<file path="src/rtl/uart_rx_pkg.sv">
// Shared types and constants for the UART receive frame sequencer.
package uart_rx_pkg;

  typedef enum logic [2:0] {
    IDLE   = 3'd0,
    START  = 3'd1,
    DATA   = 3'd2,
    PARITY = 3'd3,
    STOP   = 3'd4
  } rx_state_e;

  // The sampler's majority vote settles this many edges past mid-bit
  localparam int SAMPLE_DONE_OFS = 2;

  localparam int PRESCALE_8       = 8;
  localparam int PRESCALE_16      = 16;
  localparam int PRESCALE_32      = 32;
  localparam int PRESCALE_DEFAULT = PRESCALE_8;

endpackage

</file>
<file path="src/rtl/uart_rx_edge_bit_cnt.sv">
// Oversampling edge counter and bit counter.
// The edge counter wraps at 'last_edge'; the bit counter advances on each wrap when bit_en is set.
module uart_rx_edge_bit_cnt #(
  parameter int PRESCALE_WIDTH = 6,
  parameter int BIT_CNT_WIDTH  = 4
) (
  input  logic                      CLK,
  input  logic                      RST,
  input  logic                      clear,
  input  logic                      enable,
  input  logic                      bit_en,
  input  logic [PRESCALE_WIDTH-1:0] last_edge,
  output logic [PRESCALE_WIDTH-1:0] edge_cnt,
  output logic [BIT_CNT_WIDTH-1:0]  bit_cnt,
  output logic                      wrap
);

  // Greater-or-equal keeps the counter from running away if last_edge ever shrinks below it
  assign wrap = enable && (edge_cnt >= last_edge);

  always_ff @(posedge CLK or negedge RST) begin
    if (!RST) begin
      edge_cnt <= '0;
      bit_cnt  <= '0;
    end else if (clear) begin
      edge_cnt <= '0;
      bit_cnt  <= '0;
    end else if (enable) begin
      if (wrap) begin
        edge_cnt <= '0;
        if (bit_en) begin
          bit_cnt <= bit_cnt + 1'b1;
        end
      end else begin
        edge_cnt <= edge_cnt + 1'b1;
      end
    end
  end

endmodule

</file>
<file path="src/rtl/uart_rx_ctrl.sv">
// UART receive frame sequencer: walks START/DATA/PARITY/STOP, pulses the checker
// and deserializer enables, and reports each frame as valid or dropped.
module uart_rx_ctrl
  import uart_rx_pkg::*;
#(
  parameter int DATA_WIDTH     = 8,
  parameter int PRESCALE_WIDTH = 6
) (
  input  logic                      CLK,
  input  logic                      RST,
  input  logic                      RX_IN,
  input  logic                      PAR_EN,
  input  logic [PRESCALE_WIDTH-1:0] PRESCALE,
  input  logic                      STRT_GLITCH,
  input  logic                      PAR_ERR,
  input  logic                      STP_ERR,
  output logic [PRESCALE_WIDTH-1:0] EDGE_CNT,
  output logic                      DAT_SAMP_EN,
  output logic                      STRT_CHK_EN,
  output logic                      DESER_EN,
  output logic                      PAR_CHK_EN,
  output logic                      STP_CHK_EN,
  output logic                      DATA_VALID,
  output logic                      FRM_DROP
);

  localparam int BIT_CNT_WIDTH = $clog2(DATA_WIDTH + 1);

  rx_state_e                 state;
  logic [PRESCALE_WIDTH-1:0] prescale_q;
  logic                      par_en_q;
  logic [PRESCALE_WIDTH-1:0] eff_prescale;
  logic [PRESCALE_WIDTH-1:0] last_edge;
  logic [PRESCALE_WIDTH:0]   sample_done;
  logic [BIT_CNT_WIDTH-1:0]  bit_cnt;
  logic                      wrap;
  logic                      start_frame;
  logic                      pre_sample;
  logic                      cnt_en;
  logic                      bit_en;
  logic                      last_bit;

  // Timing is derived from the latched frame config; a zero prescale falls back to 8
  always_comb begin
    eff_prescale = (prescale_q == '0) ? PRESCALE_WIDTH'(PRESCALE_DEFAULT) : prescale_q;
    last_edge    = eff_prescale - 1'b1;
    sample_done  = (PRESCALE_WIDTH+1)'(eff_prescale >> 1) + (PRESCALE_WIDTH+1)'(SAMPLE_DONE_OFS);
    pre_sample   = (({1'b0, EDGE_CNT} + 1'b1) == sample_done) && !wrap;
    cnt_en       = (state != IDLE);
    bit_en       = (state == DATA);
    last_bit     = (bit_cnt == BIT_CNT_WIDTH'(DATA_WIDTH - 1));
    start_frame  = !RX_IN && ((state == IDLE) || ((state == STOP) && wrap));
  end

  uart_rx_edge_bit_cnt #(
    .PRESCALE_WIDTH (PRESCALE_WIDTH),
    .BIT_CNT_WIDTH  (BIT_CNT_WIDTH)
  ) u_cnt (
    .CLK       (CLK),
    .RST       (RST),
    .clear     (start_frame),
    .enable    (cnt_en),
    .bit_en    (bit_en),
    .last_edge (last_edge),
    .edge_cnt  (EDGE_CNT),
    .bit_cnt   (bit_cnt),
    .wrap      (wrap)
  );

  assign DAT_SAMP_EN = (state != IDLE);

  // Enables are set one edge early so the registered pulse lines up with EDGE_CNT == SAMPLE_DONE
  always_ff @(posedge CLK or negedge RST) begin
    if (!RST) begin
      state       <= IDLE;
      prescale_q  <= '0;
      par_en_q    <= 1'b0;
      STRT_CHK_EN <= 1'b0;
      DESER_EN    <= 1'b0;
      PAR_CHK_EN  <= 1'b0;
      STP_CHK_EN  <= 1'b0;
      DATA_VALID  <= 1'b0;
      FRM_DROP    <= 1'b0;
    end else begin
      STRT_CHK_EN <= 1'b0;
      DESER_EN    <= 1'b0;
      PAR_CHK_EN  <= 1'b0;
      STP_CHK_EN  <= 1'b0;
      DATA_VALID  <= 1'b0;
      FRM_DROP    <= 1'b0;
      if (start_frame) begin
        prescale_q <= PRESCALE;
        par_en_q   <= PAR_EN;
      end
      case (state)
        IDLE: begin
          if (!RX_IN) state <= START;
        end
        START: begin
          if (pre_sample) STRT_CHK_EN <= 1'b1;
          if (wrap) begin
            if (STRT_GLITCH) begin
              FRM_DROP <= 1'b1;
              state    <= IDLE;
            end else begin
              state <= DATA;
            end
          end
        end
        DATA: begin
          if (pre_sample) DESER_EN <= 1'b1;
          if (wrap && last_bit) state <= par_en_q ? PARITY : STOP;
        end
        PARITY: begin
          if (pre_sample) PAR_CHK_EN <= 1'b1;
          if (wrap) begin
            if (PAR_ERR) begin
              FRM_DROP <= 1'b1;
              state    <= IDLE;
            end else begin
              state <= STOP;
            end
          end
        end
        STOP: begin
          if (pre_sample) STP_CHK_EN <= 1'b1;
          if (wrap) begin
            if (STP_ERR) FRM_DROP   <= 1'b1;
            else         DATA_VALID <= 1'b1;
            state <= RX_IN ? IDLE : START;
          end
        end
        default: state <= IDLE;
      endcase
    end
  end

endmodule

</file>
<file path="config.mk">
export PLATFORM = ihp-sg13g2
export DESIGN_NAME = uart_rx_ctrl
export DESIGN_NICKNAME = d
export VERILOG_FILES = /design/src/rtl/uart_rx_pkg.sv /design/src/rtl/uart_rx_edge_bit_cnt.sv /design/src/rtl/uart_rx_ctrl.sv
export SDC_FILE = /design/constraint.sdc
export NUM_CORES = 1
export LEC_CHECK = 0
export ABC_AREA = 1
export BUFFER_PORTS_ARGS = -buffer_cell sg13g2_buf_2
export CAP_MARGIN = 20
export CORE_AREA = 18 18 119 122
export DETAILED_ROUTE_END_ITERATION = 16
export DIE_AREA = 0 0 137 140
export PLACE_DENSITY = 0.43
export SYNTH_ARGS = -nofsm -noshare
export SYNTH_HDL_FRONTEND = slang
export SYNTH_HIERARCHICAL = 1
export SYNTH_SLANG_ARGS = --single-unit
</file>
<file path="constraint.sdc">
create_clock -name CLK -period 5.5 [get_ports CLK]
set_input_delay 1.375 -clock CLK [delete_from_list [all_inputs] [get_ports CLK]]
set_output_delay 1.375 -clock CLK [all_outputs]
set_load 0.05 [all_outputs]
</file>
== Yosys cells after proc, flatten, opt, wreduce, memory -nomap -nowiden ==
Index checks and enable logic that the tools add are counted.
Word-level totals
  register bits: 26
  input port bits: 13
  output and inout port bits: 13
  logic and storage cells: 77
Operators by class
  add/sub/neg operators: 5
  $lt $le $gt $ge: 1
  equality and inequality tests: 11
  mux-type cells: 33
  reductions and logical operators: 16
Operators by type and width (number)
  two-way mux 6 bit: 4
  two-way mux 3 bit: 7
  two-way mux 4 bit: 4
  two-way mux 1 bit: 15
  case mux 3 bit (5 select lines): 1
  inequality test 2 bit, second input constant: 4
  adder 6 x 1 -> 7 bit, second input constant: 1
  equality test 7 x 6 -> 1 bit: 1
  adder 5 x 2 -> 6 bit, second input constant: 1
  adder 6 x 1 -> 6 bit, second input constant: 1
  equality test 3 x 2 -> 1 bit, second input constant: 2
  >= comparator 6 bit: 1
  logical NOT 6 bit: 1
  nonzero test 2 bit: 3
  subtractor 6 x 1 -> 6 bit, second input constant: 1
  logical AND 1 bit: 5
  AND reduction 5 bit: 1
  adder 4 x 1 -> 4 bit, second input constant: 1
  equality test 4 x 3 -> 1 bit, second input constant: 1
  equality test 3 x 1 -> 1 bit, second input constant: 1
  equality test 3 bit, second input constant: 1
  logical NOT 3 bit: 1
  case mux 1 bit (3 select lines): 1
  AND reduction 3 bit: 1
  5 further kinds: 6

== Depth between registers and ports, before layout ==
Gate-level depths: netlist of the first run.
  depth in word-level cells: 10
  mapped depth: 20
  gate-level depth less buffers: 19

== Modules after synthesis ==
Netlist of the first run, hierarchy kept.
By module, submodules not included
  uart_rx_ctrl: times used 1, cells an instance 136, area each 1832.5 µm², sequential area each 783.8 µm²
  uart_rx_edge_bit_cnt: times used 1, cells an instance 83, area each 1128.4 µm², sequential area each 489.9 µm²

== Worst setup path before layout of the first run ==
No wires, ideal clock.
  kind: input to register
  start: in RX_IN
  end: reg u_cnt.edge_cnt[5]
  library setup time: 0.121 ns
  arrival time: 2.090 ns
  data required time: 5.379 ns
  setup slack: 3.289 ns
  cell stages on the path: 8
  cell sequence: nor2_1 buf_2 nor2_1 inv_1 nand2_1 nor2_1 xnor2_1 nor2_1
Between the ends
  longest elaborated chain between the ends: 3
RTL lines
  from (decl): line uart_rx_ctrl.sv:11  | input logic RX_IN,
  logical NOT 1 bit (*)
  logical AND 1 bit (*): line uart_rx_ctrl.sv:52  | start_frame = !RX_IN && ((state == IDLE) || ((state == STOP) && wrap));
  net start_frame: line uart_rx_ctrl.sv:37  | logic start_frame;
  two-way mux 6 bit or nonzero test 2 bit (tied branches)
  to (signal assigned): line uart_rx_edge_bit_cnt.sv:35  | edge_cnt <= edge_cnt + 1'b1;
  to (decl): line uart_rx_edge_bit_cnt.sv:13  | output logic [PRESCALE_WIDTH-1:0] edge_cnt,
The timed path passes the listed nets; every way through them passes the cells marked *.
A chain may end at the register's enable or synchronous reset.

== Worst setup path after layout of the first run ==
  start: reg state[0]
  end: out DAT_SAMP_EN
Between the ends
  longest elaborated chain between the ends: 1
RTL lines
  from (decl): line uart_rx_ctrl.sv:29  | rx_state_e state;
  from (signal assigned): line uart_rx_ctrl.sv:112  | if (wrap && last_bit) state <= par_en_q ? PARITY : STOP;
  from (signal assigned): line uart_rx_ctrl.sv:130  | state <= RX_IN ? IDLE : START;
  nonzero test 3 bit: line uart_rx_ctrl.sv:70  | assign DAT_SAMP_EN = (state != IDLE);
  to (decl): line uart_rx_ctrl.sv:18  | output logic DAT_SAMP_EN,
No other way between the ends.

==> flow_summary.toml, run 1 <==
[sta]
holdWs_ns = 0.2985
fmax_mhz = 449.3
setup_viol = 0
fin_setup_tns_ns = 0
finalWorstSetupSlack_ns = 3.274
post-route-min-period_ns = 2.226
tightestPinTransition_ns = 0.2462
finalCritPeriodShare = 0.4047
rsz0062_at_grt = "no"
hold_viol_final = 0
skew_ns = 0.005734
slew_headroom = 0.9018
drv_fanout = 0
slew_violations = 0

[clocking]
cts.repair.resized = 0
hold_buffers = 0
clock_latency_ns = 0.20
cts_setup_buffers = 0
cts_tree = "done"
cts-root-buf = "buf_4"
cts_made_buffers = 5
clk_pin_slew_ns = 0.05
cts.sinks = 26
clockBufferDepth = 2
htreeDepth = 2

[place]
port_buffers = 25
place_congestion = 0.4617
dp_hpwl_um = 4417
dp_cells = 249
post-place-ws_ns = 3.317

[detailed_routing]
drcViolationCount = 0
wl_metal3_um = 2434
num_vias = 1406
vias_per_cell = 5.492
metal2_length_um = 2953
drtIter0Drc = 64
drt_wl_total_um = 5419
wl_per_cell_um = 21.17
first_pass_iters = 4
postRouteAntennaNets = 0
metal4_length_um = 31

[worst_setup_path]
arrival_ns = 0.85
path_cells = "nor2_1 > nand2_1 > buf_2"
crit_type = "flop to output pin"
r2r_cells = 16
critical_path.startpoint_type = "flop"
endpoint = "DAT_SAMP_EN"
r2r_start = "prescale_q[2]"
ff2ff_setup_slack_ns = 3.53
r2r-end = "u_cnt/edge_cnt[2]"
slowest_delay_ns = 0.21
worstPathMaxFanout = 4
slowest_stage = "dfrbpq_1"
endpoint_kind = "output pin"
crit_start = "state[0]"
cp.required_ns = 4.12

[floorplanning]
start_util = 0.2892
die-area_mm2 = 0.01918
taps = 0
pin_count = 26
core_area_mm2 = 0.01024
dieHeight_um = 140
die_w_um = 137
rows = 27

[power]
leakagePower_nw = 438.6
p_per_area_mw_per_mm2 = 264.8
vdd_drop_max_uv = 3517

[logic_synthesis]
synthTopCellsByArea = "dfrbpq_1 43%, nand2_1 9.3%, nor2_1 7.6%"
synth.avg_cell_area_um2 = 13.52
syn_nets = 232
synth_largest_area_cell = "dfrbpq_1"
syn-cell-area_mm2 = 0.002961
yosys_most_used_dff = "dfrbpq_1"
yosys_warnings = 4
syn_inst = 219
yosysUniqueCellTypes = 24
ys_seq_area_frac = 0.4302
ys_ff_latch = 26
yosysTopAreaCellShare = 0.4302
post-synth-top-count-cell = "nand2_1"
ys_top_cells_by_count = "38 x nand2_1, 32 x inv_1, 31 x nor2_1"

[cells_and_area]
synthToLayoutAreaGrowth_pct = 11.40
nets = 269
antenna_cells = 0
fin_cells = 256
n_fill_cell = 727
drive_gt1_frac = 0.2070

[grt]
grt_overflow = 0
antenna_found_initial = 0
grt_max_degree = 9
grt_use_total = 0.04235
grt_pass1_vias = 1504
grt_first_pass_wirelength_um = 9028

[job]
cap_violations = 0

[min_path]
hold_path.class = "flop to flop"

[run_status]
status = "complete, no violations"
[worst min path at each step]
stage,startpoint,endpoint,slack [ns],cells after the start
6_report,u_cnt/bit_cnt[2],u_cnt/bit_cnt[2],0.30,2
3_5_place_dp,u_cnt/bit_cnt[2],u_cnt/bit_cnt[2],0.29,2
4_1_cts,u_cnt/bit_cnt[2],u_cnt/bit_cnt[2],0.30,2
5_1_grt,u_cnt/bit_cnt[2],u_cnt/bit_cnt[2],0.33,2
3_3_place_gp,u_cnt/bit_cnt[2],u_cnt/bit_cnt[2],0.29,2
2_1_floorplan,u_cnt/bit_cnt[2],u_cnt/bit_cnt[2],0.27,2
[where the power goes]
group          internal (mW)  switching (mW)  total (mW)
Clock                 0.0348          0.0430      0.0782
Sequential             0.347          0.0487       0.396
Combinational          0.144           0.255       0.399
Total                  0.526           0.347       0.873
[area by class of cell]
type | count | area [um2] | share of cell area
Timing Repair Buffer | 32 | 277.6 | 0.08416
Clock buffer | 5 | 72.58 | 0.02200
Clock inverter | 2 | 10.89 | 0.003300
Multi-Input combinational cell | 155 | 1450 | 0.4395
Inverter | 36 | 214.1 | 0.06491
Sequential cell | 26 | 1274 | 0.3861
[logic make-up (layout without fill, tap and decap cells)]
| family | Yosys count | after routing | share of synthesized area |
|---|---|---|---|
| AOI/OAI and AO/OA | 23 | 23 | 0.07531 |
| xor gates and xnor gates | 13 | 13 | 0.06373 |
| buffers and inverters | 38 | 75 | 0.08027 |
| DFF | 26 | 26 | 0.4302 |
| muxes | 2 | 2 | 0.01226 |
| and+or+nand+nor | 117 | 117 | 0.3383 |
[worst max-delay path, delay by kind of cell, from the launching register on]
| family | cells | cell delay (ns) |
|---|---|---|
| DFF | 1 | 0.21 |
| and+or+nand+nor | 2 | 0.27 |
| buffers and inverters | 1 | 0.17 |
[placed cells by master, fill, tap and decap left out]
cell type | netlist | layout
a21oi_1 | 6 | 6
a21oi_2 | 1 | 1
a22oi_1 | 5 | 5
and2_1 | 1 | 1
buf_1 | 0 | 7
buf_2 | 1 | 25
buf_4 | 1 | 5
dfrbpq_1 | 26 | 26
inv_1 | 32 | 34
inv_2 | 1 | 1
inv_4 | 3 | 3
mux2_1 | 2 | 2
nand2_1 | 38 | 38
nand2_2 | 7 | 7
nand2b_1 | 5 | 5
nand3_1 | 8 | 8
nand4_1 | 5 | 5
nor2_1 | 31 | 31
nor2_2 | 6 | 6
nor2b_2 | 1 | 1
nor3_1 | 11 | 11
nor3_2 | 4 | 4
o21ai_1 | 11 | 11
xnor2_1 | 11 | 11
xor2_1 | 2 | 2
[sequential cells by signal, indices dropped and copies added, names as in the netlist]
signal / cells
u_cnt/edge_cnt: 6
DESER_EN: 1
STRT_CHK_EN: 1
STP_CHK_EN: 1
prescale_q: 6
PAR_CHK_EN: 1
DATA_VALID: 1
u_cnt/bit_cnt: 4
state: 3
FRM_DROP: 1
par_en_q: 1
[layer usage]
| layer | track usage | part of all wire |
|---|---|---|
| Metal3 | 0.06793 | 0.45 |
| Metal4 | 0 | 0.0057 |
| Metal2 | 0.1068 | 0.54 |
| Metal5 | 0 | 0 |
[stage by stage]
step	cell area, um2	utilization	power (mW)
finish	3299	0.3222	0.8733
global route	3299	0.3222	0.9480
CTS	3299	0.3222	0.8836
detailed placement	3215	0.3140	0.8052
global placement	3215	0.3140	0.8082
floorplan	2961	-	0.7087
No activity file was read; power rests on OpenSTA's default activity.
==> run 2, diff against run 1 <==
- clock period: 5.5 -> 2.3 ns (I/O delays scaled with it)
==> run 2 against run 1 <==
Total power rose by 140%. Global-route usage grew 0.058 points. Clock skew about the same. Routed wire length grew 3.7%. Non-clock buffer count is 1 lower. Die area unchanged. Register-to-register slack worse by 3.1 ns. Critical path type is now flop to flop. Final cell count down 0.39%. Clock power rose by 140%. Combinational power increased by 140%. Sequential cell count unchanged.
==> flow_summary.toml, run 2 (synthesized netlist as in run 1, its figures left out) <==
[worst_setup_path]
r2r_start = "prescale_q[2]"
endpoint = "u_cnt/edge_cnt[5]"
cp.required_ns = 2.38
crit_start = "prescale_q[2]"
endpoint_kind = "flop"
crit_type = "flop to flop"
r2r-end = "u_cnt/edge_cnt[5]"
critical_path.startpoint_type = "flop"
arrival_ns = 1.99
worstPathMaxFanout = 7
ff2ff_setup_slack_ns = 0.39
r2r_cells = 18

[floorplanning]
core_area_mm2 = 0.01024
start_util = 0.2892
pin_count = 26
die-area_mm2 = 0.01918
dieHeight_um = 140
die_w_um = 137
rows = 27
taps = 0

[sta]
rsz0062_at_grt = "no"
drv_fanout = 0
fin_setup_tns_ns = 0
slew_violations = 0
finalCritPeriodShare = 0.8313
post-route-min-period_ns = 1.912
hold_viol_final = 0
skew_ns = 0.005725
tightestPinTransition_ns = 0.2856
slew_headroom = 0.8861
fmax_mhz = 523.0
setup_viol = 0

[detailed_routing]
drt_wl_total_um = 5620
drtIter0Drc = 75
wl_metal3_um = 2520
postRouteAntennaNets = 0
vias_per_cell = 5.498
metal4_length_um = 42
drcViolationCount = 0
wl_per_cell_um = 22.04
metal2_length_um = 3058
first_pass_iters = 4
num_vias = 1402

[clocking]
cts.sinks = 26
clock_latency_ns = 0.20
cts_setup_buffers = 0
clockBufferDepth = 2
htreeDepth = 2
clk_pin_slew_ns = 0.05
cts_tree = "done"
hold_buffers = 0
cts.repair.resized = 0
cts_made_buffers = 5
cts-root-buf = "buf_4"

[grt]
grt_overflow = 0
grt_max_degree = 9
grt_use_total = 0.04292
antenna_found_initial = 0
grt_first_pass_wirelength_um = 9230
grt_pass1_vias = 1509

[place]
place_congestion = 0.4676
port_buffers = 25
dp_cells = 248
dp_hpwl_um = 4537

[power]
swShare = 0.4013
fin_total_pwr_mw = 2.102
p_per_area_mw_per_mm2 = 638.3
leakagePower_nw = 438.1
pwr-share-seq = 0.447
internal-power_mw = 1.258
p_sw_uw = 843.6
comb_power_share = 0.462
clkPwrFrac = 0.091
vdd_drop_max_uv = 6708

[run_status]
status = "complete, no violations"

[cells_and_area]
synthToLayoutAreaGrowth_pct = 11.21
n_fill_cell = 726
drive_gt1_frac = 0.2118
nets = 268
reg.largest.list = "prescale_q x6, u_cnt/edge_cnt x6, u_cnt/bit_cnt x4"
final_common_cell = "nand2_1"
final_cell_mix = "38 x nand2_1, 34 x inv_1, 31 x nor2_1"
fin_cells = 255
antenna_cells = 0

[min_path]
hold_path.class = "flop to flop"

[job]
cap_violations = 0
## run 2: cell types whose count changed in the layout (fill, tap and decap cells not counted), sizes merged
| cell | before | now |
|---|---|---|
| buf | 37 | 36 |
## run 2: through the flow
stage	area (um2)	hold WS [ns]	util	setup WS [ns]
after global routing	3293	0.3514	0.3216	0.1243
after floorplan	2961	0.2707	-	0.4215
final	3293	0.3114	0.3216	0.3879
after detailed placement	3210	0.3007	0.3135	0.3861
after CTS	3293	0.3170	0.3216	0.3699
after global placement	3210	0.3129	0.3135	0.4163
## run 2: cell type report
cell class              instances  area [um2]  area share
clock buffers                   5       72.58     0.02204
clock inverters                 2       10.89    0.003306
inverters                      36       214.1     0.06501
multi-input cells             155        1450      0.4402
flip-flops and latches         26        1274      0.3868
repair buffers                 31       272.2     0.08264
## run 2: power groups by stage
| stage | combinational (mW) | clock [mW] | sequential, mW |
|---|---|---|---|
| after floorplan | 0.690 | 0 | 1.00 |
| after global placement | 0.986 | 0 | 0.953 |
| after detailed placement | 0.976 | 0 | 0.954 |
| after CTS | 0.981 | 0.199 | 0.943 |
| after global routing | 1.10 | 0.216 | 0.960 |
| final | 0.972 | 0.191 | 0.940 |
## run 2: critical path: stages, from the launching register on
cell and delay, ns:
dfrbpq_1 0.25, nor2_1 0.11, nand3_1 0.16, xnor2_1 0.13, inv_1 0.05, a22oi_1 0.10
nand2_2 0.07, nand2_2 0.05, nand2_2 0.09, nand2_2 0.07, inv_2 0.04, o21ai_1 0.09
nor2_1 0.06, nor2_1 0.18, inv_1 0.07, nand2_1 0.08, nor2_1 0.05, xnor2_1 0.09
nor2_1 0.06
## run 2: worst min-delay path by stage
stage                startpoint                to  slack [ns]  cells past startpoint
3_5_place_dp   u_cnt/bit_cnt[2]  u_cnt/bit_cnt[2]        0.30                      2
4_1_cts        u_cnt/bit_cnt[2]  u_cnt/bit_cnt[2]        0.32                      2
5_1_grt        u_cnt/bit_cnt[2]  u_cnt/bit_cnt[2]        0.35                      2
3_3_place_gp   u_cnt/bit_cnt[2]  u_cnt/bit_cnt[2]        0.31                      2
6_report       u_cnt/bit_cnt[2]  u_cnt/bit_cnt[2]        0.31                      2
2_1_floorplan  u_cnt/bit_cnt[2]  u_cnt/bit_cnt[2]        0.27                      2
## run 2: metal layers
metal / vias up / global-route usage / share of wire
Metal1: 784 / - / -
Metal2: 614 / 0.1107 / 0.54
Metal3: 4 / 0.06703 / 0.45
Metal4: 0 / 0 / 0.0075
Metal5: - / 0 / 0
==> run 3, diff against run 2 <==
- PLACE_DENSITY: 0.43 -> 0.45
- clock period: 2.3 -> 1.7 ns (I/O delays scaled with it)
==> run 3 against run 2 <==
The flow now finishes with violations (setup timing). Die area is the same. Register-to-register slack worse by 0.39 ns. Clock-buffer cell count unchanged. Clock power rose by 31%. Highest routed layer unchanged. Core utilization is 2.6 points higher. Critical path depth did not move. First-iteration DRC count shrank 41%. Setup slack worse by 0.39 ns. Sequential share of layout area shrank 2.7 points. Combinational power grew 58%.
==> flow_summary.toml, run 3 (synthesized netlist as in run 1, its figures left out) <==
[clocking]
hold_buffers = 0
cts.sinks = 26
clockBufferDepth = 2
clock_latency_ns = 0.20
cts_made_buffers = 5
cts_tree = "done"
htreeDepth = 2
cts-root-buf = "buf_4"
clk_pin_slew_ns = 0.05

[power]
p_per_area_mw_per_mm2 = 858.1
vdd_drop_max_uv = 7728
leakagePower_nw = 422.0
fin_total_pwr_mw = 3.055

[sta]
finalCritPeriodShare = 1.003
tightestPinTransition_ns = 0.2645
drv_fanout = 0
fin_setup_tns_ns = -0.004365
setup_viol = 1
post-route-min-period_ns = 1.704
slew_headroom = 0.8945
skew_ns = 0.004505
slew_violations = 0
fmax_mhz = 586.7
hold_viol_final = 0
rsz0062_at_grt = "yes"
finalWorstSetupSlack_ns = -0.004365

[min_path]
hold_path.class = "flop to flop"
hold_start = "u_cnt/bit_cnt[2]"

[detailed_routing]
wl_per_cell_um = 20.88
first_pass_iters = 4
drt_wl_total_um = 5721
drtIter0Drc = 44
num_vias = 1476
postRouteAntennaNets = 0
vias_per_cell = 5.387
drcViolationCount = 0

[floorplanning]
core_area_mm2 = 0.01024
pin_count = 26
taps = 0
rows = 27
start_util = 0.2892
die_w_um = 137
dieHeight_um = 140
die-area_mm2 = 0.01918

[place]
port_buffers = 25
dpl-instance-area_mm2 = 0.003317
dp_hpwl_um = 4493
place_congestion = 0.4545

[cells_and_area]
final_cell_mix = "36 x nand2_1, 29 x inv_1, 26 x buf_2"
nets = 287
drive_gt1_frac = 0.2920
synthToLayoutAreaGrowth_pct = 20.22
final_common_cell = "nand2_1"
regArea_mm2 = 0.001279
stdcell_area_mm2 = 0.003560
multi_input_area_mm2 = 0.001528
antenna_cells = 0
n_fill_cell = 730
reg.largest.list = "prescale_q x6, u_cnt/edge_cnt x6, u_cnt/bit_cnt x4"

[grt]
antenna_found_initial = 0
grt_use_total = 0.04214
grt_pass1_vias = 1553
grt_max_degree = 9
grt_overflow = 0
grt_first_pass_wirelength_um = 9100

[worst_setup_path]
critical_path.startpoint_type = "flop"
arrival_ns = 1.78
r2r_start = "prescale_q[1]"
crit_start = "prescale_q[1]"
crit_type = "flop to flop"
worstPathMaxFanout = 4
endpoint_kind = "flop"
cp.required_ns = 1.77

[run_status]
status = "finished, violations left"
violations = "setup timing"

[job]
cap_violations = 0
==> run 3: cell count changes in the layout (fill, tap and decap cells not counted), moves of 3 or more <==
| cell | change |
|---|---|
| nor2_1 | -8 |
| dfrbpq_1 | -3 |
| inv_1 | -5 |
| nor3_1 | -5 |
| nor2_2 | +8 |
| dfrbpq_2 | +3 |
| inv_2 | +4 |
| nor3_2 | +5 |
| buf_1 | +17 |
==> run 3: worst paths after layout <==
kind,slack (ns),depth (start not counted),to
min in group asynchronous,0.46,1,prescale_q[0]
max in group asynchronous,0.95,2,prescale_q[5]
hold / removal,0.30,2,u_cnt/bit_cnt[2]
hold reg to reg,0.30,2,u_cnt/bit_cnt[2]
setup / recovery,-0.004,18,u_cnt/edge_cnt[3]
setup reg to reg,-0.004,18,u_cnt/edge_cnt[3]
==> run 3: area by class of cell <==
type | instances | area share
clock inverter | 2 | 0.003058
clock buffer | 5 | 0.02039
inverter | 36 | 0.06371
sequential | 26 | 0.3593
timing repair buffer | 50 | 0.1244
multi-input combinational | 155 | 0.4292
==> run 3: through the flow <==
step	cells	worst slack, ns	utilization	hold slack (ns)
final	274	-0.004365	0.3477	0.3003
after global routing	274	-0.1356	0.3477	0.3193
after CTS	267	0.005647	0.3323	0.3036
after detailed placement	260	0.007620	0.3239	0.2900
after global placement	260	0.01841	0.3239	0.3008
after floorplan	219	-0.01062	-	0.2707
==> run 3: routing by layer <==
| layer | vias to the layer above | track usage | wire length, um |
|---|---|---|---|
| Metal2 | 634 | 0.1065 | 3185 |
| Metal5 | - | 0 | 0 |
| Metal1 | 828 | - | - |
| Metal4 | 0 | 0 | 52 |
| Metal3 | 14 | 0.06739 | 2484 |
==> run 3: where the power goes <==
group          internal, mW  switching (mW)
Clock                 0.113           0.137
Combinational         0.582           0.960
Sequential             1.13           0.134
Total                  1.82            1.23
==> run 3: repair_timing <==
action | 4_1_cts | 5_1_grt
setup endpoints to repair | 1 | 24
gates cloned | 0 | 0
pin swaps | 0 | 14
setup buffers | 0 | 8
resized for setup | 1 | 23
==> run 3: worst max-delay path, stage by stage (launching register included) <==
cell and delay (ns):
dfrbpq_2 0.19, nor2_2 0.10, nand3_1 0.17, xnor2_1 0.13, inv_1 0.05, a22oi_1 0.09, nand2_2 0.07, nand2_2 0.04
nand2_2 0.06, nand2_2 0.04, inv_2 0.04, o21ai_1 0.11, nor2_2 0.07, nor2_2 0.13, inv_2 0.05, nand2_2 0.05
buf_1 0.08, inv_2 0.03, nor3_2 0.08
